===== src/rtl/round_key_bank_if.sv =====
// Capture and read-port signal bundle between the key schedule, round datapath and the round-key bank.
interface round_key_bank_if #(
  parameter int unsigned KEY_W = 128
);
  logic             ks_valid;
  logic [3:0]       ks_round;
  logic [KEY_W-1:0] omega_key;
  logic             clear;
  logic             keys_ready;
  logic             rd_en;
  logic [3:0]       rd_round;
  logic             rd_dec;
  logic [KEY_W-1:0] rd_key;
  logic             rd_valid;
  logic             err;

  modport master (
    output ks_valid, ks_round, omega_key, clear, rd_en, rd_round, rd_dec,
    input  keys_ready, rd_key, rd_valid, err
  );

  modport slave (
    input  ks_valid, ks_round, omega_key, clear, rd_en, rd_round, rd_dec,
    output keys_ready, rd_key, rd_valid, err
  );
endinterface


===== src/rtl/round_key_bank.sv =====
// Captures omega's extracted round keys into a ROUNDS+1 entry bank and serves them
// in encryption or reversed (decryption) order through a registered read port.
module round_key_bank #(
  parameter int unsigned ROUNDS    = 12,
  parameter int unsigned OMEGA_LAT = 1,
  parameter int unsigned KEY_W     = 128
) (
  input  logic             clk,
  input  logic             rst_n,
  round_key_bank_if.slave  bus
);
  localparam int unsigned RW    = 4;
  localparam int unsigned NKEYS = ROUNDS + 1;

  logic [KEY_W-1:0] r_bank [NKEYS];
  logic [NKEYS-1:0] r_mask;
  logic             r_pv   [OMEGA_LAT];
  logic [RW-1:0]    r_pr   [OMEGA_LAT];
  logic             r_keys_ready;
  logic             r_rd_valid;
  logic [KEY_W-1:0] r_rd_key;
  logic             r_err;

  logic             w_wr_v;
  logic [RW-1:0]    w_wr_round;
  logic             w_wr_in_range;
  logic             w_wr_en;
  logic             w_wr_dup;
  logic             w_wr_bad;
  logic             w_rd_legal;
  logic             w_rd_illegal;
  logic [RW-1:0]    w_rd_addr;
  logic [NKEYS-1:0] w_mask_nxt;

  assign w_wr_v        = r_pv[OMEGA_LAT-1];
  assign w_wr_round    = r_pr[OMEGA_LAT-1];
  assign w_wr_in_range = (w_wr_round <= RW'(ROUNDS));
  assign w_wr_en       = w_wr_v && w_wr_in_range && !bus.clear;
  assign w_wr_dup      = w_wr_en && (w_wr_round != '0) && r_mask[w_wr_round];
  assign w_wr_bad      = w_wr_v && !w_wr_in_range;

  assign w_rd_legal    = bus.rd_en && r_keys_ready && (bus.rd_round <= RW'(ROUNDS));
  assign w_rd_illegal  = bus.rd_en && !w_rd_legal;
  assign w_rd_addr     = bus.rd_dec ? (RW'(ROUNDS) - bus.rd_round) : bus.rd_round;

  // A round-0 write restarts the schedule, so the mask collapses to just bit 0.
  always_comb begin
    w_mask_nxt = r_mask;
    if (bus.clear) begin
      w_mask_nxt = '0;
    end else if (w_wr_en) begin
      if (w_wr_round == '0) begin
        w_mask_nxt = NKEYS'(1);
      end else begin
        w_mask_nxt[w_wr_round] = 1'b1;
      end
    end
  end

  // Delay ks_valid/ks_round to line up with omega's extract_key latency.
  always_ff @(posedge clk or negedge rst_n) begin
    if (!rst_n) begin
      for (int i = 0; i < int'(OMEGA_LAT); i++) begin
        r_pv[i] <= 1'b0;
        r_pr[i] <= '0;
      end
    end else begin
      r_pv[0] <= bus.ks_valid && !bus.clear;
      r_pr[0] <= bus.ks_round;
      for (int i = 1; i < int'(OMEGA_LAT); i++) begin
        r_pv[i] <= r_pv[i-1] && !bus.clear;
        r_pr[i] <= r_pr[i-1];
      end
    end
  end

  // Key storage is deliberately left unreset.
  always_ff @(posedge clk) begin
    if (w_wr_en) begin
      r_bank[w_wr_round] <= bus.omega_key;
    end
  end

  always_ff @(posedge clk or negedge rst_n) begin
    if (!rst_n) begin
      r_mask       <= '0;
      r_keys_ready <= 1'b0;
      r_rd_valid   <= 1'b0;
      r_rd_key     <= '0;
      r_err        <= 1'b0;
    end else begin
      r_mask <= w_mask_nxt;
      if (bus.clear) begin
        r_keys_ready <= 1'b0;
        r_rd_valid   <= 1'b0;
        r_err        <= 1'b0;
      end else begin
        r_keys_ready <= &r_mask;
        r_rd_valid   <= w_rd_legal;
        if (w_rd_legal) begin
          r_rd_key <= r_bank[w_rd_addr];
        end
        if (w_wr_dup || w_wr_bad || w_rd_illegal) begin
          r_err <= 1'b1;
        end
      end
    end
  end

  assign bus.keys_ready = r_keys_ready;
  assign bus.rd_valid   = r_rd_valid;
  assign bus.rd_key     = r_rd_key;
  assign bus.err        = r_err;
endmodule

===== src/flat_wrapper.sv =====
// flat-port wrapper written by rule: the top's interface ports become plain ports
module round_key_bank_flat 
#(
  parameter int unsigned ROUNDS    = 12,
  parameter int unsigned OMEGA_LAT = 1,
  parameter int unsigned KEY_W     = 128
)
  (clk, rst_n, bus_ks_valid, bus_ks_round, bus_omega_key, bus_clear, bus_rd_en, bus_rd_round, bus_rd_dec, bus_keys_ready, bus_rd_key, bus_rd_valid, bus_err);
  round_key_bank_if #(.KEY_W(KEY_W)) bus_i ();
  input  logic clk;
  input  logic rst_n;
  input wire logic [$bits(bus_i.ks_valid)-1:0] bus_ks_valid;
  input wire logic [$bits(bus_i.ks_round)-1:0] bus_ks_round;
  input wire logic [$bits(bus_i.omega_key)-1:0] bus_omega_key;
  input wire logic [$bits(bus_i.clear)-1:0] bus_clear;
  input wire logic [$bits(bus_i.rd_en)-1:0] bus_rd_en;
  input wire logic [$bits(bus_i.rd_round)-1:0] bus_rd_round;
  input wire logic [$bits(bus_i.rd_dec)-1:0] bus_rd_dec;
  output wire logic [$bits(bus_i.keys_ready)-1:0] bus_keys_ready;
  output wire logic [$bits(bus_i.rd_key)-1:0] bus_rd_key;
  output wire logic [$bits(bus_i.rd_valid)-1:0] bus_rd_valid;
  output wire logic [$bits(bus_i.err)-1:0] bus_err;
  assign bus_i.ks_valid = bus_ks_valid;
  assign bus_i.ks_round = bus_ks_round;
  assign bus_i.omega_key = bus_omega_key;
  assign bus_i.clear = bus_clear;
  assign bus_i.rd_en = bus_rd_en;
  assign bus_i.rd_round = bus_rd_round;
  assign bus_i.rd_dec = bus_rd_dec;
  assign bus_keys_ready = bus_i.keys_ready;
  assign bus_rd_key = bus_i.rd_key;
  assign bus_rd_valid = bus_i.rd_valid;
  assign bus_err = bus_i.err;
  round_key_bank #(.ROUNDS(ROUNDS), .OMEGA_LAT(OMEGA_LAT), .KEY_W(KEY_W)) u_core (.clk(clk), .rst_n(rst_n), .bus(bus_i));
endmodule

===== config.mk =====
export PLATFORM = ihp-sg13g2
export DESIGN_NAME = round_key_bank_flat
export DESIGN_NICKNAME = d
export VERILOG_FILES = /design/src/rtl/round_key_bank_if.sv /design/src/rtl/round_key_bank.sv /design/src/flat_wrapper.sv
export SDC_FILE = /design/constraint.sdc
export NUM_CORES = 2
export LEC_CHECK = 0
export BUFFER_PORTS_ARGS = -buffer_cell sg13g2_buf_2
export CAP_MARGIN = 10
export CORE_ASPECT_RATIO = 1.25
export CORE_MARGIN = 24
export CORE_UTILIZATION = 55
export CTS_BUF_LIST = sg13g2_buf_2 sg13g2_buf_4 sg13g2_buf_8
export CTS_CLUSTER_DIAMETER = 120
export CTS_CLUSTER_SIZE = 8
export DETAILED_ROUTE_END_ITERATION = 10
export GPL_TIMING_DRIVEN = 0
export PLACE_DENSITY = 0.8
export SETUP_SLACK_MARGIN = 0.3
export SLEW_MARGIN = 20
export SYNTH_ARGS = -nofsm -noshare
export SYNTH_HDL_FRONTEND = slang
export SYNTH_SLANG_ARGS = --single-unit
export TNS_END_PERCENT = 30

===== constraint.sdc =====
create_clock -name clk -period 1.6 [get_ports clk]
set_clock_uncertainty 0.2 [all_clocks]
set_input_delay 0.16 -clock clk [delete_from_list [all_inputs] [get_ports clk]]
set_output_delay 0.16 -clock clk [all_outputs]
set_load 0.03 [all_outputs]

# Yosys cells after proc, flatten, opt, wreduce, memory -nomap -nowiden
# Memory sizes are Yosys's and may differ from the RTL's. A register that Yosys moved wholly into a read port is not among the register bits.
# Cells that the tools add are included.
[totals] register_bits=21 ram_bits=1664 input_bits=142 out_inout_bits=131 word_cells=50 mem_count=1
[op_classes] addsub=1 magnitude_cmp=4 mux=14 bitwise=2 n_reduce_logical=22
[memory_table] name="u_core.r_bank" depth=13 width=128 read_ports=1 rd_ports_with_merged_regs=1 write_ports=1 line="round_key_bank.sv:15" rtl="logic [KEY_W-1:0] r_bank [NKEYS];"
[ops] operator="$mux W13" n=3
[ops] operator="$or A13 B13 Y13" n=1
[ops] operator="$reduce_and A13 Y1" n=1
[ops] operator="$logic_and A1 B1 Y1" n=10
[ops] operator="$le A4 B4 Y1 const B" n=2
[ops] operator="$mux W1" n=8
[ops] operator="$lt A4 B5 Y1 const B" n=1
[ops] operator="$bmux W1 S4" n=1
[ops] operator="$demux W1 S4" n=1
[ops] operator="$ge A4 B1 Y1 const B" n=1
[ops] operator="$logic_not A1 Y1" n=4
[ops] operator="$logic_not A4 Y1" n=1
[ops] operator="$mux W4" n=1
[ops] operator="$reduce_bool A2 Y1" n=2
[ops] operator="$reduce_bool A4 Y1" n=1
[ops] operator="$sub A4 B4 Y4 const A" n=1
[ops] operator="$logic_or A1 B1 Y1" n=2
[ops] operator="$reduce_and A2 Y1" n=1
[ops] operator="$not A1 Y1" n=1

# Logic depth before layout (Yosys ltp)
[logic_depth] word_depth=9 depth_mapped=12 ltp_nobuf=7

# Worst setup path before layout
# Ideal clock, no wire load.
[synth_path] path_kind="input to register" startpoint="in bus_rd_round[0]" endpoint="reg u_core.r_rd_key[0], in the netlist u_core.bus.rd_key[0], read port of u_core.r_bank" setup_time_ns=0.135 arrival_ns=1.205 required_time_ns=1.265 path_slack_ns=0.061 stages=10 n_path_buf=4 cell_sequence="buf_8 > o21ai_1 > buf_4 > nand2_2 > xnor2_1 > buf_8 > buf_16 > or4_1 > and3_1 > nor4_2"
[synth_between] elab_chain_len=3 word_cells_on_any_way=5 cone_classes="add/sub (1); order compare (1); mux (1); reduce/logical (2)"
[synth_rtl] item="start, declared" line="flat_wrapper.sv:17" rtl="input wire logic [$bits(bus_i.rd_round)-1:0] bus_rd_round;"
[synth_rtl] item="$le A4 B4 Y1" line="round_key_bank.sv:42" rtl="assign w_rd_legal = bus.rd_en && r_keys_ready && (bus.rd_round <= RW'(ROUNDS));"
[synth_rtl] item="$logic_and A1 B1 Y1" line="round_key_bank.sv:42"
[synth_rtl] item="$reduce_and A2 Y1 (no source line)"
[synth_rtl] item="end, declared" line="round_key_bank.sv:21" rtl="logic [KEY_W-1:0] r_rd_key;"
# Several ways; a longest one is shown, not always the timed one.
# A chain may end at the register's enable or synchronous reset.

# Worst setup path in the final report
[layout_path] startpoint="in bus_rd_round[2]" endpoint="reg u_core.r_rd_key[67], in the netlist u_core.bus.rd_key[67], read port of u_core.r_bank"
# Same word-level chain as after synthesis.

==> impl_metrics.json <==
{
  "yosys.area_share.simple": 0.0753,
  "yosysWarnings": 1,
  "wire_per_inst_um": 47.2,
  "grt_first_pass_wirelength_mm": 651,
  "fill_cells": 11900,
  "overflow": 0,
  "fp.coreArea_um2": 290000,
  "crit_buf_inv": 7,
  "critPathMaxStageDelay_ps": 450,
  "std_cell_rows": 159,
  "leakagePower_nw": 7350,
  "path_cells": "buf_4, buf_8, buf_1, buf_2, buf_1, buf_1, buf_1, a22oi_1, o21ai_1, mux2_1",
  "dp.cells": 9649,
  "drt-metal2-wl_mm": 217,
  "maxCapViolations": 0,
  "dp_hpwl_mm": 382,
  "setup_viol": 1284,
  "synth_area_leaders": "dfrbpq_1, mux2_1, o21ai_1",
  "hold_path_class": "register to register",
  "r2r_cells": 12,
  "grt_start_max_net_pins": 17,
  "hold_start": "u_core.r_mask[0]",
  "cp_top_family": "buffers and inverters",
  "p_int_w": 0.0898,
  "arrival_ps": 2160,
  "synth_comb_area_leader": "multiplexers",
  "nets": 10500,
  "metal4WireLength_mm": 63.8,
  "initial_core_util": 0.553,
  "n_tap_cell": 0,
  "die_area_um2": 346000,
  "cts_made_buffers": 308,
  "p_comb_frac": 0.109,
  "synth.largest_area_cell": "dfrbpq_1",
  "htreeDepth": 6,
  "syn2layout_area_growth_pct": 25.3,
  "synth-xor-area-share": 0.000452,
  "p_per_area_nw_per_um2": 549,
  "fin_crit_sh": 1.23,
  "seqCellArea_um2": 88800,
  "violations": "fanout limit, setup timing",
  "chipHeight_um": 652,
  "pwr-share-clk": 0.253,
  "seqPwrFrac": 0.637,
  "antenna_found_initial": 6,
  "seq_area_frac_synth": 0.554,
  "synth_top_area_frac": 0.554,
  "synth_compound_area_frac": 0.0671,
  "drt_iter0_markers": 7395,
  "ios": 273,
  "final.setup.worst_slack_ps": -374,
  "grt_setup_unrepaired": "yes",
  "cpMostUsedCell": "buf_1",
  "p_sw_w": 0.0204,
  "fin_hold_ws_ps": 83.9,
  "die_w_um": 531,
  "worst_pin_slew_ps": 507,
  "worstPathMaxFanout": 8,
  "cpMaxStageDelayCell": "buf_1",
  "multi_input_area_um2": 60500,
  "drv_fanout": 1,
  "r2r-start": "u_core.r_pv",
  "cts_tree": "done",
  "fmax_mhz": 507,
  "num_vias": 71500,
  "clk_pin_slew_ps": 30,
  "synth_area_um2": 160000,
  "swShare": 0.185,
  "relSlewSlack": 0.798,
  "clk_path_buf_depth": 4,
  "rr_endpoint": "u_core.r_bank[11][119]",
  "hold_viol": 0,
  "min_path_cells": 2,
  "drv_slew": 0,
  "num_antenna_cells": 0,
  "fin_cells": 10400,
  "synth_seq_cells": 1813,
  "clock_latency_ps": 520,
  "ys_types": 41,
  "wl_mm": 490,
  "synth.area.mux_share": 0.233,
  "drive_gt1_frac": 0.148,
  "route.metal3.wl_mm": 205,
  "grtUsageTotal": 0.174,
  "clock-root-buffer": "buf_8",
  "grt_pass1_vias": 67400,
  "final_antenna_net_count": 0,
  "gp_congestion": 0.533,
  "synth_ff_type": "dfrbpq_1",
  "syn_avg_cell_area_um2": 22.3,
  "end_kind": "register",
  "route.detailed.drc": 0,
  "io_buffer_count": 139,
  "reg2reg_slack_ps": -250,
  "period_needed_ps": 1970,
  "viasPerCell": 6.89,
  "max-vdd-ir-drop_v": 0.0274,
  "synthCells": 7189,
  "min_to": "u_core.r_mask[0]",
  "cp.required_ps": 1790,
  "outcome": "complete, but fails checks",
  "clock-sinks": 1813,
  "first_pass_iters": 5,
  "path_class": "input port to register",
  "cp-start-kind": "input port"
}
## worst register-to-register path, stage delays in order (launching register included)
cell	delay [ps]
dfrbpq_2	200
nor2b_2	160
nand3_1	170
buf_2	130
nor3_2	120
buf_8	150
buf_8	90
buf_8	70
buf_16	70
buf_16	70
buf_16	70
buf_16	80
mux2_1	160
## metrics by stage
stage	instance area (um2)	setup TNS [ps]	worst slack, ps	total power, W	utilization
final	201000	-162460	-374	0.110	0.692
after global routing	201000	-271290	-344	0.112	0.692
after floorplan	174000	0	102	0.0777	-
after global placement	175000	-377140	-1750	0.0803	0.603
after detailed placement	180000	-841920	-1730	0.0816	0.619
after CTS	195000	-195700	-296	0.109	0.672
## how the worst max path moves through the flow
stage | from | end | slack (ps) | depth (start not counted)
after floorplan | bus_rd_round[1] | u_core.bus.rd_key[32] | 100 | 11
after global placement | rst_n | u_core.bus.rd_key[78] | -1750 | 1
after detailed placement | bus_rd_round[1] | u_core.bus.rd_key[106] | -1730 | 13
after CTS | u_core.bus.keys_ready | u_core.bus.rd_key[35] | -300 | 11
after global routing | u_core.r_pv | u_core.r_bank[11][114] | -340 | 10
final | bus_rd_round[2] | u_core.bus.rd_key[67] | -370 | 10
## timing repair
item                                   in CTS  in global routing
hold buffers                              243                 32
endpoints found under the hold margin    1663                 55
setup endpoints to repair                1950               1959
setup buffers                              32                 88
gates resized for setup                   589                440
pin swaps                                  54                 28
## cells in the final DEF, fill, tap and decap left out, types with 3 or more instances in the layout
cell type	n
buf_16	175
a22oi_1	133
a21oi_1	201
buf_4	169
tiehi	1664
mux4_1	100
nand2b_1	4
a221oi_1	179
nor3_2	6
a21oi_2	20
nor2b_1	181
dlygate4sd3_1	275
inv_2	4
nor3_1	105
and2_1	59
or2_1	25
nor2_2	47
dfrbpq_1	1811
o21ai_1	504
xnor2_1	4
nand4_1	7
nor4_2	49
nor2b_2	28
nand2_2	13
inv_1	187
buf_8	610
mux2_1	1848
nor2_1	193
buf_2	409
nand3b_1	23
nand3_1	87
nand2_1	405
buf_1	753
a21o_1	3
or4_1	41
and3_1	49
## synthesized netlist by cell type, drive strengths merged, types with 87 or more instances
cell type and number:
nor3 111, buf 861, nor2 240, mux4 100
nor2b 209, a21oi 221, dfrbpq 1813, mux2 1848
a22oi 133, inv 193, o21ai 504, nand2 418
a221oi 179, nand3 87
## state kept, by name (all words and copies together) (netlist names)
name                   count
u_core.bus.err             1
u_core.bus.keys_ready      1
u_core.bus.rd_key        128
u_core.bus.rd_valid        1
u_core.r_bank           1664
u_core.r_mask             13
u_core.r_pr                4
u_core.r_pv                1
## power groups by stage
stage | Combinational, W | Clock (W) | Sequential (W)
after floorplan | 0.00771 | 0 | 0.0700
after global placement | 0.00984 | 0 | 0.0705
after detailed placement | 0.0108 | 0 | 0.0707
after CTS | 0.0114 | 0.0274 | 0.0702
after global routing | 0.0127 | 0.0291 | 0.0705
final | 0.0120 | 0.0280 | 0.0703
## logic make-up (layout without fill, tap and decap cells)
family	after synthesis	count (layout)
buffers and inverters	1054	2584
multiplexers	1948	1948
AO/OA/AOI/OAI	1040	1040
flip-flops	1813	1813
AND/OR/NAND/NOR	1328	1328
XOR/XNOR	5	5
other	1	1664
## cell type report
type,instances,area share
clock buffer,338,0.0397
sequential,1813,0.442
timing repair buffer,1192,0.0842
buffer,861,0.0674
inverter,193,0.00532
tie,1664,0.0601
multi-input combinational,4321,0.301
## metal layers
layer,track usage,share of wire,up-vias
Metal2,0.394,0.44,34400
Metal4,0.0458,0.13,325
Metal3,0.268,0.42,5108
Metal5,0.00239,0.0084,-
Metal1,-,-,31700
(Power assumes the default switching activity.)
